**src/rtl/instr_fetch_issue_if.sv**
```systemverilog
// Instruction-memory req/ack bus between the fetch unit (master) and memory (slave).
interface instr_fetch_issue_if #(
  parameter int ADDR_W  = 8,
  parameter int INSTR_W = 16
);
  logic               imemReq;
  logic [ADDR_W-1:0]  imemAddr;
  logic [INSTR_W-1:0] imemRdata;
  logic               imemAck;

  modport master (output imemReq, imemAddr, input  imemRdata, imemAck);
  modport slave  (input  imemReq, imemAddr, output imemRdata, imemAck);
endinterface

```
**src/rtl/instr_fetch_issue.sv**
```systemverilog
// Fetch/issue front end: fetches 16-bit instructions, presents opCode to control, computes next PC.
// Optional fetch watchdog enabled by defining FETCH_TIMEOUT_EN.
module instr_fetch_issue #(
  parameter int ADDR_W  = 8,
  parameter int INSTR_W = 16,
  parameter int TIMEOUT = 15
) (
  input  logic                clk,
  input  logic                rstN,
  instr_fetch_issue_if.master imem,
  output logic [INSTR_W-1:0]  instr,
  output logic [3:0]          opCode,
  output logic                instrValid,
  input  logic                issueReady,
  input  logic                jump,
  input  logic                branch,
  input  logic                halt,
  input  logic                aluZero,
  output logic [ADDR_W-1:0]   pc,
  output logic                halted,
  output logic                fetchErr
);

  localparam logic [1:0] ST_RST    = 2'd0;
  localparam logic [1:0] ST_FETCH  = 2'd1;
  localparam logic [1:0] ST_ISSUE  = 2'd2;
  localparam logic [1:0] ST_HALTED = 2'd3;

  logic [1:0]        state;
  logic [ADDR_W-1:0] brOff;
  logic [ADDR_W-1:0] seqPc;
  logic              fetchTimeout;

  // Request/valid are pure state decodes so reset drops them immediately
  assign imem.imemReq  = (state == ST_FETCH);
  assign imem.imemAddr = pc;
  assign instrValid    = (state == ST_ISSUE);
  assign halted        = (state == ST_HALTED);
  assign opCode        = instr[INSTR_W-1 -: 4];

  assign brOff = {{(ADDR_W-4){instr[3]}}, instr[3:0]};
  assign seqPc = pc + ADDR_W'(1);

`ifdef FETCH_TIMEOUT_EN
  localparam int CNT_W = $clog2(TIMEOUT + 1);
  logic [CNT_W-1:0] waitCnt;

  assign fetchTimeout = (state == ST_FETCH) && !imem.imemAck && (waitCnt == CNT_W'(TIMEOUT - 1));

  always_ff @(posedge clk or negedge rstN) begin
    if (!rstN) begin
      waitCnt  <= '0;
      fetchErr <= 1'b0;
    end else begin
      if (state != ST_FETCH || imem.imemAck) waitCnt <= '0;
      else                                   waitCnt <= waitCnt + CNT_W'(1);
      if (fetchTimeout) fetchErr <= 1'b1;
    end
  end
`else
  assign fetchTimeout = 1'b0;
  assign fetchErr     = 1'b0;
`endif

  always_ff @(posedge clk or negedge rstN) begin
    if (!rstN) begin
      state <= ST_RST;
      pc    <= '0;
      instr <= '0;
    end else begin
      case (state)
        ST_RST: state <= ST_FETCH;
        ST_FETCH: begin
          if (imem.imemAck) begin
            instr <= imem.imemRdata;
            state <= ST_ISSUE;
          end else if (fetchTimeout) begin
            state <= ST_HALTED;
          end
        end
        ST_ISSUE: begin
          if (issueReady) begin
            if (halt) begin
              state <= ST_HALTED;
            end else begin
              state <= ST_FETCH;
              if (jump)                  pc <= instr[ADDR_W-1:0];
              else if (branch && aluZero) pc <= seqPc + brOff;
              else                        pc <= seqPc;
            end
          end
        end
        default: state <= ST_HALTED;
      endcase
    end
  end

endmodule

```
**src/flat_wrapper.sv**
```systemverilog
// flat-port wrapper written by rule: the top's interface ports become plain ports
module instr_fetch_issue_flat 
#(
  parameter int ADDR_W  = 8,
  parameter int INSTR_W = 16,
  parameter int TIMEOUT = 15
)
  (clk, rstN, instr, opCode, instrValid, issueReady, jump, branch, halt, aluZero, pc, halted, fetchErr, imem_imemReq, imem_imemAddr, imem_imemRdata, imem_imemAck);
  instr_fetch_issue_if #(.ADDR_W(ADDR_W), .INSTR_W(INSTR_W)) imem_i ();
  input  logic clk;
  input  logic rstN;
  output logic [INSTR_W-1:0] instr;
  output logic [3:0] opCode;
  output logic instrValid;
  input  logic issueReady;
  input  logic jump;
  input  logic branch;
  input  logic halt;
  input  logic aluZero;
  output logic [ADDR_W-1:0] pc;
  output logic halted;
  output logic fetchErr;
  output wire logic [$bits(imem_i.imemReq)-1:0] imem_imemReq;
  output wire logic [$bits(imem_i.imemAddr)-1:0] imem_imemAddr;
  input wire logic [$bits(imem_i.imemRdata)-1:0] imem_imemRdata;
  input wire logic [$bits(imem_i.imemAck)-1:0] imem_imemAck;
  assign imem_imemReq = imem_i.imemReq;
  assign imem_imemAddr = imem_i.imemAddr;
  assign imem_i.imemRdata = imem_imemRdata;
  assign imem_i.imemAck = imem_imemAck;
  instr_fetch_issue #(.ADDR_W(ADDR_W), .INSTR_W(INSTR_W), .TIMEOUT(TIMEOUT)) u_core (.clk(clk), .rstN(rstN), .imem(imem_i), .instr(instr), .opCode(opCode), .instrValid(instrValid), .issueReady(issueReady), .jump(jump), .branch(branch), .halt(halt), .aluZero(aluZero), .pc(pc), .halted(halted), .fetchErr(fetchErr));
endmodule
```
**config.mk**
```make
export PLATFORM = asap7
export DESIGN_NAME = instr_fetch_issue_flat
export DESIGN_NICKNAME = d
export VERILOG_FILES = /design/src/rtl/instr_fetch_issue_if.sv /design/src/rtl/instr_fetch_issue.sv /design/src/flat_wrapper.sv
export SDC_FILE = /design/constraint.sdc
export NUM_CORES = 1
export LEC_CHECK = 0
export BUFFER_PORTS_ARGS = -buffer_cell BUFx3_ASAP7_75t_R
export CORE_MARGIN = 2
export CORE_UTILIZATION = 27
export CORNER = TC
export DETAILED_ROUTE_END_ITERATION = 16
export PLACE_DENSITY = 0.59
export SETUP_SLACK_MARGIN = 50.0
export SLEW_MARGIN = 0
export SYNTH_ARGS = -nofsm -noshare
export SYNTH_HDL_FRONTEND = slang
export SYNTH_SLANG_ARGS = --single-unit
```
**constraint.sdc**
```tcl
# times in ps, capacitances in fF
create_clock -name clk -period 365 [get_ports clk]
set_input_delay 91.25 -clock clk [delete_from_list [all_inputs] [get_ports clk]]
set_output_delay 91.25 -clock clk [all_outputs]
set_load 10 [all_outputs]
```
# [After elaboration in Yosys (flattened, before gate mapping)]
# Index checks and enable logic that the tools add are counted.
[word_totals] regBits=26 in_bits=24 word_cells=22
[classes] addsub=2 eq_ne=5 n_mux=6 n_bitwise=1 reduce_logical=5
[op_table] cell="$mux W8" count=2
[op_table] cell="$add A8 B1 Y8 const B" count=1
[op_table] cell="$add A8 B8 Y8" count=1
[op_table] cell="$mux W2" count=3
[op_table] cell="$pmux W2 S3" count=1
[op_table] cell="$eq A2 B2 Y1 const B" count=2
[op_table] cell="$ne A2 B1 Y1 const B" count=2
[op_table] cell="$reduce_and A2 Y1" count=2
[op_table] cell="$reduce_and A3 Y1" count=1
[op_table] cell="$eq A2 B1 Y1 const B" count=1
[op_table] cell="$logic_not A2 Y1" count=1
[op_table] cell="$logic_and A1 B1 Y1" count=1
[op_table] cell="$not A1 Y1" count=1

# [Longest topological paths before layout]
# Gate-level depths: netlist of run 1.
[logic_depth] word_depth=4 ltp_mapped=9

# [Worst setup path after synthesis of run 1]
# OpenSTA, ideal clock, no wires.
[synth_path] kind="flip-flop to flip-flop" from="register u_core.instr[0]" to="register u_core.pc[3], in the netlist u_core.imem.imemAddr[3]" setup_ps=8.6 arrival_ps=363.6 slack_ps=-7.2 stages_incl_launch_ff=9 cell_sequence="DFFASRHQNx1 -> INVx1 -> NAND2x1 -> FAx1 -> FAx1 -> XOR2x2 -> AND2x2 -> XNOR2x2 -> AO221x1"
[synth_between] elab_chain_len=3
[synth_lines] item="start: declaration" line="instr_fetch_issue.sv:11" rtl="output logic [INSTR_W-1:0] instr,"
[synth_lines] item="start signal: assignment" line="instr_fetch_issue.sv:75" rtl="instr <= imem.imemRdata;"
[synth_lines] item="$add A8 B8 Y8" line="instr_fetch_issue.sv:88" rtl="else if (branch && aluZero) pc <= seqPc + brOff;"
[synth_lines] item="$mux W8" line="instr_fetch_issue.sv:88"
[synth_lines] item="$mux W8" line="instr_fetch_issue.sv:87" rtl="if (jump) pc <= instr[ADDR_W-1:0];"
[synth_lines] item="end signal: assignment" line="instr_fetch_issue.sv:87"
[synth_lines] item="end signal: assignment" line="instr_fetch_issue.sv:88"
[synth_lines] item="end signal: assignment" line="instr_fetch_issue.sv:89" rtl="else pc <= seqPc;"
[synth_lines] item="end: declaration" line="instr_fetch_issue.sv:19" rtl="output logic [ADDR_W-1:0] pc,"
# Every way passes these cells.
# A chain may end at the register's enable or synchronous reset.

# [Final worst setup path of run 1]
[layout_path] from="register u_core.pc[0], in the netlist u_core.imem.imemAddr[0]" to="register u_core.pc[5], in the netlist u_core.imem.imemAddr[5]"
[layout_between] elab_chain_len=4
[layout_lines] item="$add A8 B1 Y8 (*)" line="instr_fetch_issue.sv:42" rtl="assign seqPc = pc + ADDR_W'(1);"
[layout_lines] item="$add A8 B8 Y8" line="instr_fetch_issue.sv:88"
[layout_lines] item="$mux W8 (*)" line="instr_fetch_issue.sv:88"
[layout_lines] item="$mux W8 (*)" line="instr_fetch_issue.sv:87"
# Every way passes the cells marked *; elsewhere a longest branch is shown, timed or not.

==> impl_results.md, run 1 <==
- Setup TNS: 0 ps
- Synth cell types: 33
- Synth Cell Area: 27.8 µm²
- Total global routing overflow: 0
- Ys flop type: DFFASRHQNx1
- Yosys warnings: 1
- WS Path Type: flip-flop to flip-flop
- Clock Skews: 4.77 ps
- Final Critical Period: 328 ps
- Routed Antenna Nets: 0
- Initial Utilization: 27.6%
- Asr flop ratio synth: 100%
- RSZ-0062 raised after global routing: yes
- M2 wire length: 251 µm
- DRC viols: 0
- Syn_area_per_cell: 0.128 µm²
- Slew of the pin with the lowest slew margin: 106 ps
- P&R area growth vs syn: 31.2%
- Worst R2R Path Depth: 8
- Ant. Diodes: 0
- Clock slew at reported path FFs: 46 ps
- CORE AREA: 101 µm²
- Largest net degree at the start of global routing: 34
- TritonCTS Buffers: 3
- Kind of end point of the critical path: flip-flop
- Max Used Layer: M5
- Fillers: 517
- Final worst setup slack: 36.9 ps
- Peak VDD IR: 0.00454 V
- Commonest cells after routing, fill and taps aside: BUFx3, INVx1, DFFASRHQNx1, TIEHIx1, AO21x1
- Leakage: 0.0283 µW
- Share of layout cells above drive strength 1: 39.1%
- Final net count: 326
- CTS Root Cell: BUFx2
- Outcome: complete, no violations
- DR WL M4: 86 µm
- Most common cell after layout, fill and taps aside: BUFx3
- WL per Instance: 1.84 µm
- Worst slack, placed: 29.2 ps
- Sequential share of the synthesized area: 35.4%
- Clk Latency, worst-skew pair: 52 ps
- Startpoint Class: flip-flop
- # port buffers: 62
- M3 Wirelength: 313 µm
- Final count of hold timing violations: 0
- Non-Filler Instances: 373
- Via density: 5.99
- Maxcap violations: 0
- Hold WC Path Type: primary input to asynchronous set/reset pin
- Row Count: 37
- WL final: 686 µm
- Routability cong.: 0.587
- Die ar.: 200 µm²
- Highest Clock Rate: 3050 MHz
- Pwr per Cell Area: 20600 mW/mm²
- Placed Cells: 361
- Die height: 14.2 µm
- Top-Level Pins: 64
- CTS sink cnt: 26
- CTS tree: done
- Hold slack: 36.1 ps
- Gr usage total: 4.12%
- Slew HR: 66.8%
- Register bit count reported by yosys: 26
- Fin. max-slew vios: 0
- Worst EP arrival: 366 ps
- Die Width: 14.2 µm
- Final Setup Violations: 0
- TritonRoute pass-1 iters: 4
- Fin crit share: 89.9%
- DR vias: 2233
- CP required: 403 ps
- First-pass GRT wire length: 1070 µm
- Max FO, Critical Path: 4
- Clock buffer depth: 2
- Cells after Synth: 218
- H-tree lvl count: 1
- Dpl hpwl: 537 µm
- Vias in the first global route: 2047
- 1st-iter DRT viols: 56
where the power goes:
group / total (µW) / internal, µW / switching [µW]
registers: 159 / 129 / 30.2
clock network: 43.9 / 17.7 / 26.1
logic: 549 / 204 / 346
sequential cells by signal, indices dropped and copies added (netlist names):
register,cells
u_core.instr,16
u_core.imem.imemAddr,8
u_core.state,2
routing by layer:
| metal | vias to the layer above | GRT usage [%] |
|---|---|---|
| M7 | - | 0 |
| M5 | 0 | 1.16 |
| M3 | 167 | 7.85 |
| M6 | 0 | 0 |
| M1 | 847 | - |
| M4 | 36 | 2.33 |
| M2 | 1183 | 8.88 |
timing repair:
action                     CTS  global route
setup endpoints to repair    7            12
hold buffers                 0             0
cloned                       0             0
setup buffers                5             3
gates resized for setup      0             7
pin swaps                    7             5
synth_stat cells, drive strengths merged, types with 5 or more instances:
master / number / area, µm²
OR3: 5 / 0.437
DFFASRHQN: 26 / 9.86
BUF: 25 / 1.97
OA211: 5 / 0.583
INV: 31 / 1.36
AND3: 9 / 0.787
NAND2: 9 / 0.787
NOR2: 17 / 1.49
AO21: 25 / 2.19
AND2: 9 / 0.787
AO221: 5 / 0.729
XNOR2: 11 / 1.79
AND4: 5 / 0.525
final timing paths:
check,startpoint,end,slack [ps]
min,rstN,u_core.instr[12]$_DFFE_PN0P_,36
max in group asynchronous,rstN,u_core.instr[7]$_DFFE_PN0P_,299
max reg2reg,u_core.imem.imemAddr[0]$_DFFE_PN0P_,u_core.imem.imemAddr[5]$_DFFE_PN0P_,37
max,u_core.imem.imemAddr[0]$_DFFE_PN0P_,u_core.imem.imemAddr[5]$_DFFE_PN0P_,37
min in group clk,imem_imemRdata[8],u_core.instr[8]$_DFFE_PN0P_,49
min reg2reg,u_core.instr[4]$_DFFE_PN0P_,u_core.instr[4]$_DFFE_PN0P_,72
cell families after synthesis:
logic type | count (synthesis) | synth area share [%]
compound gates | 51 | 19.9
flops | 26 | 35.4
xor+xnor | 13 | 7.60
fa+ha+maj | 2 | 1.47
simple gates | 68 | 23.4
buf+inv | 56 | 11.9
other cells | 2 | 0.314
critical path, stage by stage (launching register included):
cell and delay (ps):
DFFASRHQNx1 70, XNOR2x2 43, FAx1 42, FAx1 45, INVx1 18, AND4x2 38, OA211x2 28, AO21x1 16
OR3x1 15
cell type report:
type                            count  area (µm²)  share of cell area, %
Inverter                           31        1.41                   3.88
Tie cell                           27        1.18                   3.24
Multi-Input combinational cell    134        14.6                   40.0
Sequential cell                    26        9.86                   27.0
Clock buffer                        4       0.394                   1.08
Tap cell                           74        2.16                   5.91
Timing Repair Buffer               77        6.88                   18.9
per-stage QoR:
| stage | power (µW) | instance area (µm²) | util [%] |
|---|---|---|---|
| after floorplan | 603 | 29.0 | - |
| after global placement | 699 | 35.2 | 34.9 |
| after detailed placement | 701 | 35.2 | 34.9 |
| after CTS | 752 | 36.1 | 35.7 |
| after global routing | 779 | 36.5 | 36.2 |
| final | 752 | 36.5 | 36.2 |
Note: power is estimated with default switching activity, not from simulation.
==> run 2, diff against run 1 <==
REMOVE_ABC_BUFFERS = 1   (was unset)
==> impl_results.md, run 2 (same netlist as run 1, synthesis figures left out) <==
- Worst path max stage delay: 71 ps (about the same)
- Leakage: 0.0297 µW (+5.1%)
- DR WL M4: 76 µm (-12%)
- Via density: 5.96 (-0.48%)
- Maxcap violations: 0 (unchanged)
- Critical Path Source: u_core.imem.imemAddr[1]$_DFFE_PN0P_
- Peak VDD IR: 0.00419 V (-7.7%)
- Final Setup Violations: 0 (unchanged)
- Cell breakdown of the critical path: XNOR2x2 > FAx1 > FAx1 > INVx1 > AND4x2 > OA211x2 > AO21x1 > OR3x1
- Ant. Diodes: 0 (unchanged)
- R2R setup slack: 31 ps (-6 ps)
- Hold buffers post-CTS: 0 (unchanged)
- Final net count: 332 (+1.8%)
- Total global routing overflow: 0 (unchanged)
- Highest Clock Rate: 2990 MHz (-1.7%)
- Worst R2R Path Depth: 8 (unchanged)
- Vias in the first global route: 2035 (-0.59%)
- Fillers: 531 (+2.7%)
- Largest net degree at the start of global routing: 34 (unchanged)
- Total power: 756 µW (+0.55%)
- Reg-to-reg endpoint: u_core.imem.imemAddr[5]$_DFFE_PN0P_
- Slew HR: 65.9% (-0.91 points)
- Dpl hpwl: 541 µm (+0.65%)
- RSZ-0062 raised after global routing: yes
- Design Area, Final: 37.1 µm² (+1.7%)
- Slowest CP cell: DFFASRHQNx1
- Max reg flops: 16 (unchanged)
- 1st-iter DRT viols: 44 (-21%)
- Fin. max-slew vios: 0 (unchanged)
- Gr usage total: 4.09% (-0.029 points)
- Crit path capture: u_core.imem.imemAddr[5]$_DFFE_PN0P_
- Share of layout cells above drive strength 1: 40.3% (+1.2 points)
- Outcome: complete, no violations
- Clk Latency, worst-skew pair: 54 ps (+2 ps)
- WS Path Type: flip-flop to flip-flop
- CTS tree: done
- Clock Skews: 5.95 ps (+1.18 ps)
- Most common cell after layout, fill and taps aside: BUFx3
- Pwr per Cell Area: 20400 mW/mm² (-1.1%)
- CTS Root Cell: BUFx2
- Final worst setup slack: 31.1 ps (-5.84 ps)
- Clock buffer depth: 2 (unchanged)
- Top-Level Pins: 64 (unchanged)
- Routed Antenna Nets: 0 (unchanged)
- TritonCTS Buffers: 3 (unchanged)
- Die height: 14.2 µm (unchanged)
- Routability cong.: 0.599 (+2.1%)
- TritonRoute pass-1 iters: 4 (unchanged)
- WL final: 694 µm (+1.2%)
- Non-Filler Instances: 379 (+1.6%)
- Final Critical Period: 334 ps (+5.84 ps)
- WL per Instance: 1.83 µm (-0.44%)
- Initial Utilization: 27.6% (unchanged)
- Seq. cell area: 9.86 µm² (unchanged)
- Hold WC Path Type: primary input to asynchronous set/reset pin
- Startpoint Class: flip-flop
- First-pass GRT wire length: 1040 µm (-2.4%)
- CTS sink cnt: 26 (unchanged)
- DRC viols: 0 (unchanged)
- Worst EP arrival: 373 ps (+7 ps)
- CP required: 404 ps (about the same)
- DP Area: 35.1 µm² (-0.50%)
- Worst slack, placed: 24.4 ps (-4.85 ps)
- M2 wire length: 238 µm (-5.2%)
- Slew of the pin with the lowest slew margin: 109 ps (+2.91 ps)
- Final count of hold timing violations: 0 (unchanged)
- Kind of end point of the critical path: flip-flop
- Multi-input logic area: 14.6 µm² (unchanged)
- M3 Wirelength: 329 µm (+5.1%)
- Clock slew at reported path FFs: 49 ps (+4 ps)
- RR Startpoint: u_core.imem.imemAddr[1]$_DFFE_PN0P_
- P&R area growth vs syn: 33.4%
- H-tree lvl count: 1 (unchanged)
- Largest Register: u_core.instr
- Most used cell, CP: FAx1
- CORE AREA: 101 µm² (unchanged)
- Max FO, Critical Path: 4 (unchanged)
- Die Width: 14.2 µm (unchanged)
- Commonest cells after routing, fill and taps aside: BUFx3, INVx1, DFFASRHQNx1, TIEHIx1, AO21x1
- Row Count: 37 (unchanged)
- Max Used Layer: M5
- DR vias: 2258 (+1.1%)
- Die ar.: 200 µm² (unchanged)
- Placed Cells: 360 (-0.28%)
- # port buffers: 62 (unchanged)
- Fin crit share: 91.5% (+1.6 points)
run 2: worst min path at each step:
stage	to	slack [ps]	cells after the start
final	u_core.imem.imemAddr[7]$_DFFE_PN0P_	37	1
after global routing	u_core.instr[13]$_DFFE_PN0P_	36	1
after CTS	u_core.instr[1]$_DFFE_PN0P_	36	1
after detailed placement	u_core.instr[4]$_DFFE_PN0P_	76	2
after global placement	u_core.instr[4]$_DFFE_PN0P_	76	2
after floorplan	u_core.imem.imemAddr[0]$_DFFE_PN0P_	70	0
run 2: power by group:
part           total (µW)  switching (µW)  internal, µW
Combinational         559             348           211
Clock                37.7            27.9          9.79
Sequential            160            30.9           129
Total                 756             406           350
run 2: metrics by stage:
stage                     TNS [ps]  hold slack [ps]  util [%]
after floorplan              -15.3             70.1         -
after global placement           0             75.6      34.7
after detailed placement         0             76.2      34.7
after CTS                        0             35.7      35.9
after global routing             0             36.4      36.8
final                            0             36.5      36.8
run 2: cell type report:
| type | count | area share (%) |
|---|---|---|
| Clock buffer | 3 | 0.589 |
| Multi-Input combinational cell | 134 | 39.4 |
| Sequential cell | 26 | 26.6 |
| Inverter | 31 | 3.77 |
| Timing Repair Buffer | 83 | 20.5 |
| Tie cell | 27 | 3.18 |
| Clock inverter | 1 | 0.196 |
| Tap cell | 74 | 5.82 |
run 2: timing repair:
item | 4_1_cts | 5_1_grt
cloned | 0 | 0
endpoints found under the setup margin | 11 | 11
pin swaps | 16 | 6
endpoints found under the hold margin | 0 | 0
setup buffers | 8 | 7
resized for setup | 5 | 6
run 2: worst max-delay path, delay by kind of cell, from the launching register on:
| kind | cells | cell delay, ps |
|---|---|---|
| DFF | 1 | 71 |
| and+or+nand+nor | 2 | 54 |
| adders and majority gates | 2 | 90 |
| buffers and inverters | 1 | 18 |
| AOI/OAI and AO/OA | 2 | 43 |
| xor gates and xnor gates | 1 | 43 |
run 2: routing by layer:
metal | global-route usage [%] | vias up
M7 | 0 | -
M6 | 0 | 0
M5 | 1.70 | 0
M4 | 2.15 | 44
M3 | 8.17 | 162
M2 | 8.04 | 1194
M1 | - | 858
==> run 3, diff against run 2 <==
RECOVER_POWER = 25   (was unset)
==> impl_results.md, run 3 (same netlist as run 1, synthesis figures left out) <==
- Clock buffer depth: 2 (unchanged)
- WS Path Type: flip-flop to flip-flop
- Vias in the first global route: 2035 (unchanged)
- Largest net degree at the start of global routing: 34 (unchanged)
- TritonRoute pass-1 iters: 4 (unchanged)
- Design Area, Final: 37.1 µm² (about the same)
- Slew of the pin with the lowest slew margin: 120 ps (+10.4 ps)
- Total global routing overflow: 0 (unchanged)
- CORE AREA: 101 µm² (unchanged)
- Startpoint Class: flip-flop
- Routed Antenna Nets: 0 (unchanged)
- P&R area growth vs syn: 33.3% (about the same)
- Final count of hold timing violations: 0 (unchanged)
- Fin crit share: 91.5% (unchanged)
- Leakage: 0.0297 µW (-0.11%)
- Clock slew at reported path FFs: 50 ps (about the same)
- Die height: 14.2 µm (unchanged)
- Final net count: 332 (unchanged)
- Row Count: 37 (unchanged)
- WL per Instance: 1.83 µm (unchanged)
- Die Width: 14.2 µm (unchanged)
- Via density: 5.96 (unchanged)
- M2 wire length: 238 µm (unchanged)
- Ant. Diodes: 0 (unchanged)
- TritonCTS Buffers: 3 (unchanged)
- Kind of end point of the critical path: flip-flop
- Layout Utilization: 36.8% (about the same)
- First-pass GRT wire length: 1040 µm (unchanged)
- M3 Wirelength: 329 µm (unchanged)
- Peak VDD IR: 0.00419 V (unchanged)
- Clock Skews: 5.95 ps (unchanged)
- Total power: 756 µW (about the same)
- Final Critical Period: 334 ps (unchanged)
- Slew HR: 62.6% (-3.2 points)
- Share of layout cells above drive strength 1: 40.3% (unchanged)
- # port buffers: 62 (unchanged)
- Fillers: 532 (+0.19%)
- Outcome: complete, no violations
- CP required: 404 ps (about the same)
- Clk Latency, worst-skew pair: 54 ps (about the same)
- Routability cong.: 0.599 (unchanged)
- Pwr per Cell Area: 20400 mW/mm² (about the same)
- Largest Register: u_core.instr
- Gr usage total: 4.09% (unchanged)
- Max reg flops: 16 (unchanged)
- Hold slack: 45.6 ps (+9.05 ps)
- Hold WC Path Type: primary input to flip-flop
- DP Area: 35.1 µm² (unchanged)
- Worst slack, placed: 24.4 ps (unchanged)
- Max Used Layer: M5
- Highest Clock Rate: 2990 MHz (unchanged)
- CTS Root Cell: BUFx2
- Final worst setup slack: 31.1 ps (unchanged)
- H-tree lvl count: 1 (unchanged)
- Maxcap violations: 0 (unchanged)
- Dpl hpwl: 541 µm (unchanged)
- Seq. cell area: 9.86 µm² (unchanged)
- RSZ-0062 raised after global routing: yes
- Commonest cells after routing, fill and taps aside: BUFx3, INVx1, DFFASRHQNx1, TIEHIx1, AO21x1
- CTS sink cnt: 26 (unchanged)
- Top-Level Pins: 64 (unchanged)
- Multi-input logic area: 14.6 µm² (unchanged)
- Max FO, Critical Path: 4 (unchanged)
- DR WL M4: 76 µm (unchanged)
- DR vias: 2258 (unchanged)
- Die ar.: 200 µm² (unchanged)
- Final Setup Violations: 0 (unchanged)
- 1st-iter DRT viols: 44 (unchanged)
- Worst EP arrival: 373 ps (about the same)
- WL final: 694 µm (unchanged)
- Fin. max-slew vios: 0 (unchanged)
- Most common cell after layout, fill and taps aside: BUFx3
- DRC viols: 0 (unchanged)
- Initial Utilization: 27.6% (unchanged)
- CTS tree: done
==> run 3: cell type report <==
type                    count  area share, %
clock buffers               3          0.590
clock inverters             1          0.197
inverters                  31           3.77
multi-input cells         134           39.4
flip-flops and latches     26           26.6
well taps                  74           5.82
tie cells                  27           3.18
repair buffers             83           20.5
==> run 3: timing repair <==
action,in CTS,in global routing
cloned,0,0
hold buffers,0,0
setup buffers,8,7
endpoints found under the setup margin,11,11
pin swaps,16,6
hold endpoints to repair,0,0
resized for setup,5,6
==> run 3: worst max-delay path, cell delays in order (launching register included) <==
cell	delay (ps)
DFFASRHQNx1	71
XNOR2x2	43
FAx1	39
FAx1	50
INVx1	18
AND4x2	38
OA211x2	27
AO21x1	16
OR3x1	16
==> run 3: metrics by stage <==
| step | setup TNS [ps] | std cells |
|---|---|---|
| after global routing | 0 | 379 |
| final | 0 | 379 |
| after detailed placement | 0 | 360 |
| after floorplan | -15.3 | 218 |
| after global placement | 0 | 360 |
| after CTS | 0 | 372 |
==> run 3: report_power, final <==
part           total [µW]  leakage [µW]  internal [µW]  switching [µW]
registers             160       0.00445            129            30.9
clock network        37.7      0.000281           9.79            27.9
logic                 559        0.0249            211             348
==> run 3: worst paths after layout <==
| kind | slack [ps] | from | end | cells after the start |
|---|---|---|---|---|
| max reg2reg | 31 | u_core.imem.imemAddr[1]$_DFFE_PN0P_ | u_core.imem.imemAddr[5]$_DFFE_PN0P_ | 8 |
| max in group asynchronous | 289 | rstN | u_core.instr[15]$_DFFE_PN0P_ | 1 |
| min | 46 | imem_imemRdata[13] | u_core.instr[13]$_DFFE_PN0P_ | 2 |
| min in group asynchronous | 49 | rstN | u_core.imem.imemAddr[7]$_DFFE_PN0P_ | 1 |
| max | 31 | u_core.imem.imemAddr[1]$_DFFE_PN0P_ | u_core.imem.imemAddr[5]$_DFFE_PN0P_ | 8 |
| min reg2reg | 73 | u_core.instr[4]$_DFFE_PN0P_ | u_core.instr[4]$_DFFE_PN0P_ | 2 |
==> run 3: per-layer routing <==
| metal | vias up | track usage (%) |
|---|---|---|
| M4 | 44 | 2.15 |
| M6 | 0 | 0 |
| M1 | 858 | - |
| M5 | 0 | 1.70 |
| M7 | - | 0 |
| M3 | 162 | 8.17 |
| M2 | 1194 | 8.04 |
